===== src/rtl/riscv_pkg.sv =====
// Shared RV32I encoding constants, format codes and load-FSM state type.
// Used by instr_field_encoder and instr_encoder_loader.
package riscv_pkg;

  typedef enum logic [2:0] {
    FMT_R      = 3'd0,
    FMT_I      = 3'd1,
    FMT_LOAD   = 3'd2,
    FMT_STORE  = 3'd3,
    FMT_BRANCH = 3'd4,
    FMT_JAL    = 3'd5,
    FMT_JALR   = 3'd6,
    FMT_LUI    = 3'd7
  } fmt_e;

  localparam logic [6:0] OP_R      = 7'b0110011;
  localparam logic [6:0] OP_I      = 7'b0010011;
  localparam logic [6:0] OP_LOAD   = 7'b0000011;
  localparam logic [6:0] OP_STORE  = 7'b0100011;
  localparam logic [6:0] OP_BRANCH = 7'b1100011;
  localparam logic [6:0] OP_JAL    = 7'b1101111;
  localparam logic [6:0] OP_JALR   = 7'b1100111;
  localparam logic [6:0] OP_LUI    = 7'b0110111;

  localparam logic [31:0] NOP_WORD = 32'h0000_0013;

  typedef enum logic [1:0] {
    ST_IDLE = 2'd0,
    ST_LOAD = 2'd1,
    ST_DONE = 2'd2
  } load_state_e;

  // True when v is representable as an nbits-wide two's-complement value.
  function automatic logic fits_signed(input logic [31:0] v, input int unsigned nbits);
    logic [31:0] hi;
    hi = 32'($signed(v) >>> (nbits - 1));
    return (hi == 32'h0000_0000) || (hi == 32'hFFFF_FFFF);
  endfunction

endpackage


===== src/rtl/instr_encoder_loader_encoder.sv =====
// instr_field_encoder: combinational RV32I field packing with optional
// immediate range check (INSTR_ENC_RANGE_CHECK_EN).
module instr_field_encoder
  import riscv_pkg::*;
(
  input  logic [2:0]  fmt,
  input  logic [2:0]  func3,
  input  logic        alt,
  input  logic [4:0]  rd,
  input  logic [4:0]  rs1,
  input  logic [4:0]  rs2,
  input  logic [31:0] imm,
  output logic [31:0] word,
  output logic        imm_bad
);

  logic [31:0] raw;
  logic [6:0]  func7;

  always_comb begin
    func7 = alt ? 7'b0100000 : 7'b0000000;
    raw   = NOP_WORD;
    case (fmt)
      FMT_R:      raw = {func7, rs2, rs1, func3, rd, OP_R};
      FMT_I:      raw = {imm[11:0], rs1, func3, rd, OP_I};
      FMT_LOAD:   raw = {imm[11:0], rs1, 3'b010, rd, OP_LOAD};
      FMT_STORE:  raw = {imm[11:5], rs2, rs1, 3'b010, imm[4:0], OP_STORE};
      FMT_BRANCH: raw = {imm[12], imm[10:5], rs2, rs1, func3, imm[4:1], imm[11], OP_BRANCH};
      FMT_JAL:    raw = {imm[20], imm[10:1], imm[11], imm[19:12], rd, OP_JAL};
      FMT_JALR:   raw = {imm[11:0], rs1, 3'b000, rd, OP_JALR};
      FMT_LUI:    raw = {imm[31:12], rd, OP_LUI};
      default:    raw = NOP_WORD;
    endcase
  end

`ifdef INSTR_ENC_RANGE_CHECK_EN
  always_comb begin
    imm_bad = 1'b0;
    case (fmt)
      FMT_I, FMT_LOAD, FMT_STORE, FMT_JALR: imm_bad = !fits_signed(imm, 12);
      FMT_BRANCH: imm_bad = !fits_signed(imm, 13) || imm[0];
      FMT_JAL:    imm_bad = !fits_signed(imm, 21) || imm[0];
      FMT_LUI:    imm_bad = |imm[11:0];
      default:    imm_bad = 1'b0;
    endcase
  end

  // A rejected immediate still occupies its slot, as a harmless NOP.
  assign word = imm_bad ? NOP_WORD : raw;
`else
  logic unused_imm_lsb;

  assign imm_bad        = 1'b0;
  assign word           = raw;
  assign unused_imm_lsb = imm[0];
`endif

endmodule


===== src/rtl/instr_encoder_loader.sv =====
// Streams encoded RV32I words into instruction memory under a small load FSM.
// Optional immediate range check: define INSTR_ENC_RANGE_CHECK_EN.
module instr_encoder_loader
  import riscv_pkg::*;
#(
  parameter int ADDR_W = 8
) (
  input  logic              clk,
  input  logic              rst_n,
  input  logic              start,
  input  logic [ADDR_W-1:0] start_addr,
  input  logic              req_valid,
  output logic              req_ready,
  input  logic [2:0]        req_fmt,
  input  logic [2:0]        req_func3,
  input  logic              req_alt,
  input  logic [4:0]        req_rd,
  input  logic [4:0]        req_rs1,
  input  logic [4:0]        req_rs2,
  input  logic [31:0]       req_imm,
  input  logic              req_last,
  output logic              imem_we,
  output logic [ADDR_W-1:0] imem_addr,
  output logic [31:0]       imem_wdata,
  output logic              busy,
  output logic              done,
  output logic [ADDR_W:0]   word_count,
  output logic              err,
  output logic              ovf
);

  localparam logic [ADDR_W-1:0] ADDR_MAX = '1;

  load_state_e       state, state_nxt;
  logic [ADDR_W-1:0] addr;
  logic              xfer;
  logic              start_ok;
  logic              at_top;
  logic [31:0]       enc_word;
  logic              enc_bad;

  instr_field_encoder u_enc (
    .fmt     (req_fmt),
    .func3   (req_func3),
    .alt     (req_alt),
    .rd      (req_rd),
    .rs1     (req_rs1),
    .rs2     (req_rs2),
    .imm     (req_imm),
    .word    (enc_word),
    .imm_bad (enc_bad)
  );

  assign at_top = (addr == ADDR_MAX);
  assign xfer   = req_valid && req_ready;
  assign busy   = (state == ST_LOAD);
  assign done   = (state == ST_DONE);

  always_ff @(posedge clk or negedge rst_n) begin
    if (!rst_n) state <= ST_IDLE;
    else        state <= state_nxt;
  end

  always_comb begin
    state_nxt = state;
    req_ready = 1'b0;
    start_ok  = 1'b0;
    case (state)
      ST_IDLE, ST_DONE: begin
        start_ok = start;
        if (start) state_nxt = ST_LOAD;
      end
      ST_LOAD: begin
        req_ready = 1'b1;
        // Last word at the top address ends the load rather than wrapping.
        if (req_valid && (req_last || at_top)) state_nxt = ST_DONE;
      end
      default: state_nxt = ST_IDLE;
    endcase
  end

  always_ff @(posedge clk or negedge rst_n) begin
    if (!rst_n) begin
      addr       <= '0;
      imem_we    <= 1'b0;
      imem_addr  <= '0;
      imem_wdata <= '0;
      word_count <= '0;
      ovf        <= 1'b0;
    end else begin
      imem_we <= xfer;
      if (start_ok) begin
        addr       <= start_addr;
        word_count <= '0;
        ovf        <= 1'b0;
      end else if (xfer) begin
        imem_addr  <= addr;
        imem_wdata <= enc_word;
        word_count <= word_count + (ADDR_W + 1)'(1);
        if (!at_top) addr <= addr + ADDR_W'(1);
        if (at_top && !req_last) ovf <= 1'b1;
      end
    end
  end

`ifdef INSTR_ENC_RANGE_CHECK_EN
  always_ff @(posedge clk or negedge rst_n) begin
    if (!rst_n)                err <= 1'b0;
    else if (start_ok)         err <= 1'b0;
    else if (xfer && enc_bad)  err <= 1'b1;
  end
`else
  logic unused_enc_bad;

  assign err            = 1'b0;
  assign unused_enc_bad = enc_bad;
`endif

endmodule


===== config.mk =====
export PLATFORM = ihp-sg13g2
export DESIGN_NAME = instr_encoder_loader
export DESIGN_NICKNAME = d
export VERILOG_FILES = /design/src/rtl/riscv_pkg.sv /design/src/rtl/instr_encoder_loader_encoder.sv /design/src/rtl/instr_encoder_loader.sv
export SDC_FILE = /design/constraint.sdc
export NUM_CORES = 1
export LEC_CHECK = 0
export BUFFER_PORTS_ARGS = -buffer_cell sg13g2_buf_2
export CAP_MARGIN = 20
export CORE_AREA = 18 18 121 124
export DETAILED_ROUTE_END_ITERATION = 6
export DIE_AREA = 0 0 139 142
export PLACE_DENSITY = 0.93
export SLEW_MARGIN = 20
export SYNTH_ARGS = -nofsm -noshare
export SYNTH_HDL_FRONTEND = slang
export SYNTH_SLANG_ARGS = --single-unit
export TNS_END_PERCENT = 50

===== constraint.sdc =====
create_clock -name clk -period 1.9 [get_ports clk]
set_clock_uncertainty 0.05 [all_clocks]
set_input_delay 0.38 -clock clk [delete_from_list [all_inputs] [get_ports clk]]
set_output_delay 0.38 -clock clk [all_outputs]
set_load 0.02 [all_outputs]

===== ihp-sg13g2_excerpts/config.mk =====
# Some lines of ihp-sg13g2/config.mk
# The design's config.mk overrides what is set with ?=.
export DONT_USE_CELLS += \
sg13g2_lgcp_1 \
sg13g2_sighold \
sg13g2_slgcp_1 \
sg13g2_dfrbp_2
export CORE_MARGIN ?= 17.5
export PLACE_DENSITY ?= 0.65
export MIN_ROUTING_LAYER    ?= Metal2
export MAX_ROUTING_LAYER    ?= Metal5

===== ihp-sg13g2_excerpts/tech.lef =====
# Some lines of ihp-sg13g2/lef/sg13g2_tech.lef
LAYER Metal2
  TYPE ROUTING ;
  DIRECTION VERTICAL ;
  PITCH 0.48 ;
  WIDTH 0.20 ;
END Metal2
LAYER Metal3
  TYPE ROUTING ;
  DIRECTION HORIZONTAL ;
  PITCH 0.42 ;
  WIDTH 0.20 ;
END Metal3
LAYER Metal4
  TYPE ROUTING ;
  DIRECTION VERTICAL ;
  PITCH 0.48 ;
  WIDTH 0.20 ;
END Metal4
LAYER Metal5
  TYPE ROUTING ;
  DIRECTION HORIZONTAL ;
  PITCH 0.42 ;
  WIDTH 0.20 ;
END Metal5
# Some lines of ihp-sg13g2/lef/sg13g2_stdcell.lef
SITE CoreSite
  CLASS CORE ;
  SIZE 0.48 BY 3.78 ;
END CoreSite

===== ihp-sg13g2_excerpts/setRC.tcl =====
# Some lines of ihp-sg13g2/setRC.tcl
# kohm/um and pF/um, for estimates until the routed wires are extracted.
set_layer_rc -layer Metal2 -resistance 2.53519E-03 -capacitance 1.69121E-04
set_layer_rc -layer Metal3 -resistance 1.54329E-03 -capacitance 1.82832E-04
set_layer_rc -layer Metal4 -resistance 6.31424E-04 -capacitance 1.66454E-04
set_layer_rc -layer Metal5 -resistance 6.84051E-04 -capacitance 8.57431E-05
set_wire_rc -signal -resistance 2.07259E-03 -capacitance 1.73072E-04
set_wire_rc -clock -resistance 2.48603E-03 -capacitance 1.44812E-04

===== ihp-sg13g2_excerpts/cells.lib =====
/* Parts of the Liberty data used for synthesis and timing (excerpt, values as in the source). It
   holds, for a selection of cell families, the type with the most instances after synthesis. It
   also covers part of the worst setup path after layout. Delay tables are given for some arcs of
   that path. Everything else is left out. */
/* ihp-sg13g2/lib/sg13g2_stdcell_typ_1p20V_25C.lib */
library (sg13g2_stdcell_typ_1p20V_25C) {
  delay_model : table_lookup;
  capacitive_load_unit (1,pf);
  leakage_power_unit : "1pW";
  time_unit : "1ns";
  voltage_unit : "1V";
  input_threshold_pct_fall : 50;
  input_threshold_pct_rise : 50;
  nom_temperature : 25;
  nom_voltage : 1.2;
  output_threshold_pct_fall : 50;
  output_threshold_pct_rise : 50;
  slew_lower_threshold_pct_fall : 20;
  slew_lower_threshold_pct_rise : 20;
  slew_upper_threshold_pct_fall : 80;
  slew_upper_threshold_pct_rise : 80;
  operating_conditions (sg13g2_stdcell_typ_1p20V_25C) {
    process : 1;
    temperature : 25;
    voltage : 1.2;
  }
  lu_table_template (TIMING_DELAY_7x7ds1) {
    variable_1 : input_net_transition;
    variable_2 : total_output_net_capacitance;
  }
  cell (sg13g2_buf_2) {
    area : 9.072;
    pin (X) {
      direction : "output";
      function : "A";
      timing () {
        related_pin : "A";
        timing_sense : positive_unate;
        timing_type : combinational;
        cell_rise (TIMING_DELAY_7x7ds1) {
          index_1 ("0.0186, 0.0966, 0.174, 0.3294, 0.6408, 1.263, 2.5074");
          index_2 ("0.001, 0.0468, 0.078, 0.1296, 0.216, 0.36, 0.6");
          values ( \
            "0.0560683, 0.126202, 0.169967, 0.241918, 0.362315, 0.562233, 0.895548", \
            "0.0935084, 0.164723, 0.20844, 0.280341, 0.400506, 0.601202, 0.934418", \
            "0.117733, 0.190429, 0.234213, 0.306203, 0.42641, 0.626761, 0.960431", \
            "0.152792, 0.229717, 0.272788, 0.344359, 0.46425, 0.664215, 0.997503", \
            "0.200937, 0.287749, 0.330368, 0.401223, 0.520785, 0.719891, 1.05289", \
            "0.26609, 0.368462, 0.411913, 0.48229, 0.601108, 0.800279, 1.13212", \
            "0.354724, 0.48041, 0.528316, 0.600564, 0.719995, 0.917843, 1.24889" \
          );
        }
      }
    }
    pin (A) {
      direction : "input";
      capacitance : 0.00261926;
    }
  }
  cell (sg13g2_dfrbpq_1) {
    area : 48.9888;
    cell_leakage_power : 510.516;
    pin (Q) {
      direction : "output";
      function : "IQ";
      timing () {
        related_pin : "CLK";
        timing_sense : non_unate;
        timing_type : rising_edge;
        cell_rise (TIMING_DELAY_7x7ds1) {
          index_1 ("0.0186, 0.0966, 0.174, 0.3294, 0.6408, 1.263, 2.5074");
          index_2 ("0.001, 0.0234, 0.039, 0.0648, 0.108, 0.18, 0.3");
          values ( \
            "0.156312, 0.221556, 0.264872, 0.336742, 0.456284, 0.655461, 0.98727", \
            "0.193883, 0.259702, 0.303134, 0.374646, 0.494267, 0.693571, 1.02603", \
            "0.219552, 0.28525, 0.328671, 0.400172, 0.519756, 0.718981, 1.05283", \
            "0.258003, 0.323679, 0.367198, 0.438686, 0.558207, 0.75734, 1.0894", \
            "0.313349, 0.378983, 0.422406, 0.494019, 0.613563, 0.812697, 1.14462", \
            "0.389671, 0.455303, 0.498808, 0.570266, 0.689911, 0.889149, 1.22102", \
            "0.492522, 0.55849, 0.601935, 0.673454, 0.793027, 0.992345, 1.32417" \
          );
        }
      }
    }
    pin (CLK) {
      direction : "input";
      capacitance : 0.00276968;
    }
    pin (D) {
      direction : "input";
      capacitance : 0.00141962;
    }
    pin (RESET_B) {
      direction : "input";
      capacitance : 0.00508666;
    }
    ff (IQ,IQN) {
      clear : "RESET_B'";
      clocked_on : "CLK";
      next_state : "D";
    }
  }
  cell (sg13g2_nand2_1) {
    area : 7.2576;
    cell_leakage_power : 81.2456;
    pin (Y) {
      direction : "output";
      function : "!(A*B)";
    }
    pin (A) {
      direction : "input";
      capacitance : 0.00288593;
    }
    pin (B) {
      direction : "input";
      capacitance : 0.00297812;
    }
  }
  cell (sg13g2_nor2b_1) {
    area : 9.072;
    pin (Y) {
      direction : "output";
      function : "!(A+!B_N)";
      timing () {
        related_pin : "B_N";
        timing_sense : positive_unate;
        timing_type : combinational;
        cell_rise (TIMING_DELAY_7x7ds1) {
          index_1 ("0.0186, 0.0966, 0.174, 0.3294, 0.6408, 1.263, 2.5074");
          index_2 ("0.001, 0.0234, 0.039, 0.0648, 0.108, 0.18, 0.3");
          values ( \
            "0.0718906, 0.203199, 0.292994, 0.441362, 0.689935, 1.10338, 1.79305", \
            "0.105429, 0.236985, 0.327056, 0.475574, 0.724119, 1.13847, 1.82787", \
            "0.126989, 0.258726, 0.348764, 0.49739, 0.746092, 1.15988, 1.85035", \
            "0.15766, 0.290193, 0.380441, 0.529099, 0.777586, 1.19165, 1.88131", \
            "0.199678, 0.335331, 0.425212, 0.574097, 0.822785, 1.23694, 1.92687", \
            "0.257633, 0.399417, 0.489182, 0.638048, 0.887326, 1.3009, 1.99071", \
            "0.33249, 0.488753, 0.578974, 0.728364, 0.977157, 1.39116, 2.08124" \
          );
        }
      }
    }
    pin (A) {
      direction : "input";
      capacitance : 0.00292348;
    }
    pin (B_N) {
      direction : "input";
      capacitance : 0.00226593;
    }
  }
  cell (sg13g2_o21ai_1) {
    area : 9.072;
    cell_leakage_power : 126.64;
    pin (Y) {
      direction : "output";
      function : "!((A1+A2)*B1)";
    }
    pin (A1) {
      direction : "input";
      capacitance : 0.00337155;
    }
    pin (A2) {
      direction : "input";
      capacitance : 0.0033406;
    }
    pin (B1) {
      direction : "input";
      capacitance : 0.00320963;
    }
  }
}

Word-level counts from Yosys, hierarchy flattened:

Index checks and enable logic that the tools add are counted.

* bits in registers: 61
* output and inout port bits: 55
* word-level logic and storage cells: 52

* add/subtract/negate cells: 2
* equal/unequal tests: 13
* multiplexer cells: 15
* bitwise operators: 1
* reduce and logical (&&, ||, !) cells: 14

Operator list (number)
* 32-bit one-hot mux with 8 select lines: 1
* 8-bit 2-to-1 mux: 3
* 9-bit 2-to-1 mux: 2
* 3-bit equality test, second input constant: 4
* 9-bit by 1-bit adder with 9-bit output, second input constant: 1
* 8-bit by 1-bit adder with 8-bit output, second input constant: 1
* 8-bit equality test, second input constant: 1
* 2-bit AND reduction: 4
* 3-bit by 2-bit equality test with 1-bit output, second input constant: 2
* 6-bit 2-to-1 mux: 1
* 1-bit 2-to-1 mux: 5
* 2-bit 2-to-1 mux: 2
* 2-bit inequality test, second input constant: 2
* 2-bit one-hot mux with 2 select lines: 1
* 2-bit nonzero test: 2
* 3-bit by 1-bit equality test with 1-bit output, second input constant: 1
* 1-bit logical AND: 3
* 3-bit logical NOT: 1
* 2-bit by 1-bit equality test with 1-bit output, second input constant: 1
* 2-bit equality test, second input constant: 1
* 2-bit logical NOT: 1
* 2-bit by 1-bit inequality test with 1-bit output, second input constant: 1
* 2-bit OR reduction: 1
* 1-bit logical NOT: 1
* other kinds (2): 2

Longest topological paths before layout:

* word-level depth: 5
* depth in mapped cells: 6
* depth with buffers taken out: 4

Modules after synthesis:

Synthesis repeated with hierarchy kept, for this count alone.

* cells, all modules: 339
* area, all modules: 6321.3 sq um

Modules (own cells, without submodules)
* instr_encoder_loader: instances 1, cells each 205, area an instance 4780.9 sq um, seq. area each 2988.3 sq um
* instr_field_encoder: instances 1, cells each 134, area an instance 1540.4 sq um, seq. area each 0.0 sq um

Worst setup path after synthesis:

OpenSTA, ideal clock, no wires.

* path type: input to register
* start: input port req_valid
* end: register addr[5]
* setup time: 0.122 ns
* arrival: 0.984 ns
* slack: 0.744 ns
* stages on the path: 5
* cell sequence: nand3b_1 > buf_4 > nor3_2 > mux2_1 > mux2_1

* cells in the longest elaborated chain, start to end: 3

Ends and longest elaborated chain
* start: declaration: RTL line instr_encoder_loader.sv:12 `input logic req_valid,`
* 1-bit logical AND: RTL line instr_encoder_loader.sv:55 `assign xfer = req_valid && req_ready;`
* 2-bit nonzero test (no line)
* 2-bit AND reduction (no line)
* end signal: assignment: RTL line instr_encoder_loader.sv:93 `addr <= start_addr;`
* end signal: assignment: RTL line instr_encoder_loader.sv:100 `if (!at_top) addr <= addr + ADDR_W'(1);`
* end: declaration: RTL line instr_encoder_loader.sv:35 `logic [ADDR_W-1:0] addr;`

Every way passes these cells.
A chain may end at the register's enable or synchronous reset.

Worst setup path in the final report:

* start: register state[0]
* end: output port busy

* cells in the longest elaborated chain, start to end: 1

Ends and longest elaborated chain
* start: declaration: RTL line instr_encoder_loader.sv:34 `load_state_e state, state_nxt;`
* start signal: assignment: RTL line instr_encoder_loader.sv:61 `else state <= state_nxt;`
* 2-bit by 1-bit equality test with 1-bit output: RTL line instr_encoder_loader.sv:56 `assign busy = (state == ST_LOAD);`
* end: declaration: RTL line instr_encoder_loader.sv:25 `output logic busy,`

Every way passes these cells.

The excerpt's cells in the synthesized netlist:

Cells by type
* dfrbpq_1: number 60, area 2939.3 sq um
* o21ai_1: number 31, area 281.2 sq um
* nand2_1: number 29, area 210.5 sq um
* buf_2: number 10, area 90.7 sq um
* nor2b_1: number 4, area 36.3 sq um
* other types (27): number 195, area 2102.4 sq um
* total: number 329, area 5660.4 sq um

Cell delays on the worst setup path of the routed design:

Loads are pin plus wire capacitance. Wire resistance can move a delay away from a plain table lookup.

* path type: register to output
* clock arrival at the launching flip-flop: 0.3200 ns

Arc by arc
* dfrbpq_1: arc CLK to Q, transitions rise to rise, wire delay to the input 0.0000 ns, slew at the input 0.0292 ns, load 0.0217 pF, cell delay 0.2216 ns, output arrival 0.5416 ns
* nor2b_1: arc B_N to Y, transitions rise to rise, wire delay to the input 0.0004 ns, slew at the input 0.0952 ns, load 0.0205 pF, cell delay 0.2193 ns, output arrival 0.7612 ns
* buf_2: arc A to X, transitions rise to rise, wire delay to the input 0.0002 ns, slew at the input 0.1833 ns, load 0.0273 pF, cell delay 0.1614 ns, output arrival 0.9228 ns

* arrival: 0.9234 ns
* data required time: 1.4700 ns
* slack: 0.5466 ns

==> impl_metrics.csv <==
group,metric,value,unit
synth,synth_xor_area_share,2.564,%
cts,cts_resized,0,
synth,ys_top_cells_by_area,"dfrbpq_1 (52%), mux2_1 (7.7%), o21ai_1 (5.0%), nand2_1 (3.7%), a21oi_1 (3.4%)",
global_route,grtUsageTotal,9.303,%
cts,clk_pin_slew_worst_paths,0.03,ns
floorplanning,die_height,142,um
place,place.gp.congestion,0.5410,
synth,synth.distinct_cells,32,
critical_path,crit_family,"flip-flops",
timing,min_period,1.353,ns
critical_path,path_cells,"nor2b_1 -> buf_2",
finish,fin_nets,548,
critical_path,cp_max_fo,5,
synth,syn_area_per_cell,17.21,sq um
synth,postSynthCellCount,329,
hold_path,hold_path_class,"in -> reg",
synth,syn_area,5661,sq um
flow_run,maxCapViolCount,0,
place,numPortBuffers,120,
critical_path,critPathSlowestCell,"dfrbpq_1",
synth,synth_warnings,1,
synth,ys_seq_area_share,51.93,%
cts,cts-root-buf,"buf_4",
floorplanning,ios,122,
synth,yosys.area.top_type,"dfrbpq_1",
power,total_power,4.950,mW
finish,multiInputGateArea,2373,sq um
critical_path,critPathRequiredTime,1.47,ns
drt,drtAntennaViolNets,0,
floorplanning,rows,27,
critical_path,crit_buf_inv,1,
finish,syn2layout_area_growth,27.08,%
timing,slew-limit-headroom,88.67,%
cts,cts_tree,"done",
global_route,overflow,0,
finish,num_antenna_cells,0,
critical_path,crit_arrival,0.92,ns
cts,clk-insertion-delay-late,0.32,ns
drt,first_pass_iters,4,
critical_path,slowest_delay,0.22,ns
synth,synth-simple-area-share,17.18,%
floorplanning,die_w,139,um
floorplanning,dieArea,19740,sq um
critical_path,crit_path_end_kind,"output pin",
synth,synth_compound_area_share,13.45,%
floorplanning,design.core.area,10480,sq um
finish,drive_gt1_share,29.40,%
timing,drv_slew,0,
floorplanning,taps,0,
critical_path,critPathKind,"reg -> out",
drt,wl_per_cell,27.27,um
timing,setup-tns-final,0,ns
drt,num_vias,2897,
place,hpwl,10630,um
drt,drt-total-wl,13170,um
synth,ys_ff_latch,60,
global_route,grt_antenna_before_repair,0,
cts,cts_sinks,60,
finish,nFillCells,507,
synth,synth_mux_area_share,8.719,%
drt,viasPerCell,5.998,
run_status,status,"finished, violations left",
cts,cts_setup_buffers,0,
synth,yosysMostFrequentCell,"dfrbpq_1",
power,vdd_drop_max,6987,uV
timing,drv_fanout,1,
global_route,grt_pass1_wl,20370,um
synth,synth_common_cells,"dfrbpq_1 (60), o21ai_1 (31), nand2_1 (29)",
synth,yosys_most_used_dff,"dfrbpq_1",
global_route,grt_max_degree,17,
timing,fmax,0.7389,GHz
timing,max_slew.worst_pin.slew,0.2842,ns
timing,rsz0062_at_grt,"no",
drt,drc,0,
cts,cts_inserted_buffers,17,
timing,finalSetupViolCount,0,
finish,seqCellArea,2939,sq um
power,leakagePower,255.2,nW
timing,finalCritPeriodShare,71.23,%
cts,ctsHoldBuffers,0,
timing,hold_violations,0,
synth,synth_top_cell_area_share,51.93,%
synth,synth_comb_area_leader,"simple AND/OR/NAND/NOR gates",
floorplanning,start_util,54.00,%
global_route,grt_pass1_vias,3004,
critical_path,start_kind,"register",
power,power_density,688.1,nW/um^2
timing,whs,0.1855,ns
cts,htreeDepth,4,
synth,synth_nets,396,
cts,cts_buffer_depth,2,
run_status,violations,"max-fanout violations",
drt,first_iter_violations,266,
[logic make-up after synthesis]
group	count (synthesis)
flops	60
simple gates	113
compound gates	76
buf+inv	43
mux	26
xor+xnor	10
other cells	1
[metal layers]
layer / wire length (um) / track usage, % / share of wire (%) / vias up
Metal1: - / - / - / 1490
Metal2: 7238 / 24.79 / 55 / 1345
Metal3: 5677 / 13.93 / 43 / 62
Metal4: 257 / 0 / 2.0 / 0
Metal5: 0 / 0 / 0 / -
[layout make-up]
type | instances | area share (%)
Sequential cell | 60 | 40.86
Clock inverter | 4 | 0.3026
Multi-Input combinational cell | 225 | 32.99
Inverter | 20 | 1.538
Clock buffer | 17 | 5.448
Tie cell | 1 | 0.1009
Timing Repair Buffer | 156 | 18.76
[state kept, by name, summed over array words and instances, names as in the netlist]
signal,cells
ovf,1
imem_wdata,31
imem_we,1
state,2
addr,8
imem_addr,8
word_count,9
[worst paths after layout]
kind                                               to  slack [ns]                  startpoint  depth (start not counted)
setup / recovery                                 busy        0.55        state[0]$_DFFE_PN0P_                          2
hold / removal                    addr[7]$_DFFE_PN0P_        0.19               start_addr[7]                          3
setup reg to reg           imem_wdata[18]$_DFFE_PN0P_        0.55        state[0]$_DFFE_PN0P_                          7
hold reg to reg            imem_wdata[29]$_DFFE_PN0P_        0.23  imem_wdata[29]$_DFFE_PN0P_                          2
max in group asynchronous  imem_wdata[29]$_DFFE_PN0P_        1.03                       rst_n                          3
min in group asynchronous         addr[6]$_DFFE_PN0P_        0.22                       rst_n                          1
[through the flow]
stage / area [sq um] / setup WS [ns] / std cells / utilization (%)
after floorplan: 5661 / 0.7442 / 329 / -
after global placement: 6780 / 0.4107 / 462 / 64.68
after detailed placement: 6780 / 0.3705 / 462 / 64.68
after CTS: 7194 / 0.5384 / 483 / 68.62
after global routing: 7194 / 0.4447 / 483 / 68.62
final: 7194 / 0.5466 / 483 / 68.62
[cells in the final DEF, fill, tap and decap left out]
cell type,count
xor2_1,4
nand2_2,2
a221oi_1,5
nor3_1,13
nand2_1,29
mux4_1,1
nand3b_1,2
nor2_1,23
dfrbpq_1,60
nand4_1,6
and2_1,12
a21oi_1,21
nor3_2,1
a21o_1,6
buf_8,16
o21ai_1,31
a22oi_1,13
and3_1,2
nand2b_1,6
nor2b_1,4
or2_1,3
tielo,1
xnor2_1,6
nand3_1,7
inv_2,1
mux2_1,24
buf_1,36
nor4_1,3
buf_2,120
inv_1,23
buf_4,1
mux2_2,1
[worst register-to-register path, delay by kind of cell, from the launching register on]
kind / cells / stage delay [ns]
AO/OA/AOI/OAI: 1 / 0.05
flip-flops: 1 / 0.22
buffers and inverters: 4 / 0.61
AND/OR/NAND/NOR: 2 / 0.31
[power by group]
group	total, mW	internal, mW	switching (mW)
sequential	2.62	2.39	0.228
combinational	1.34	0.573	0.767
clock	0.991	0.638	0.352
total	4.95	3.60	1.35
(Power assumes the default switching activity.)
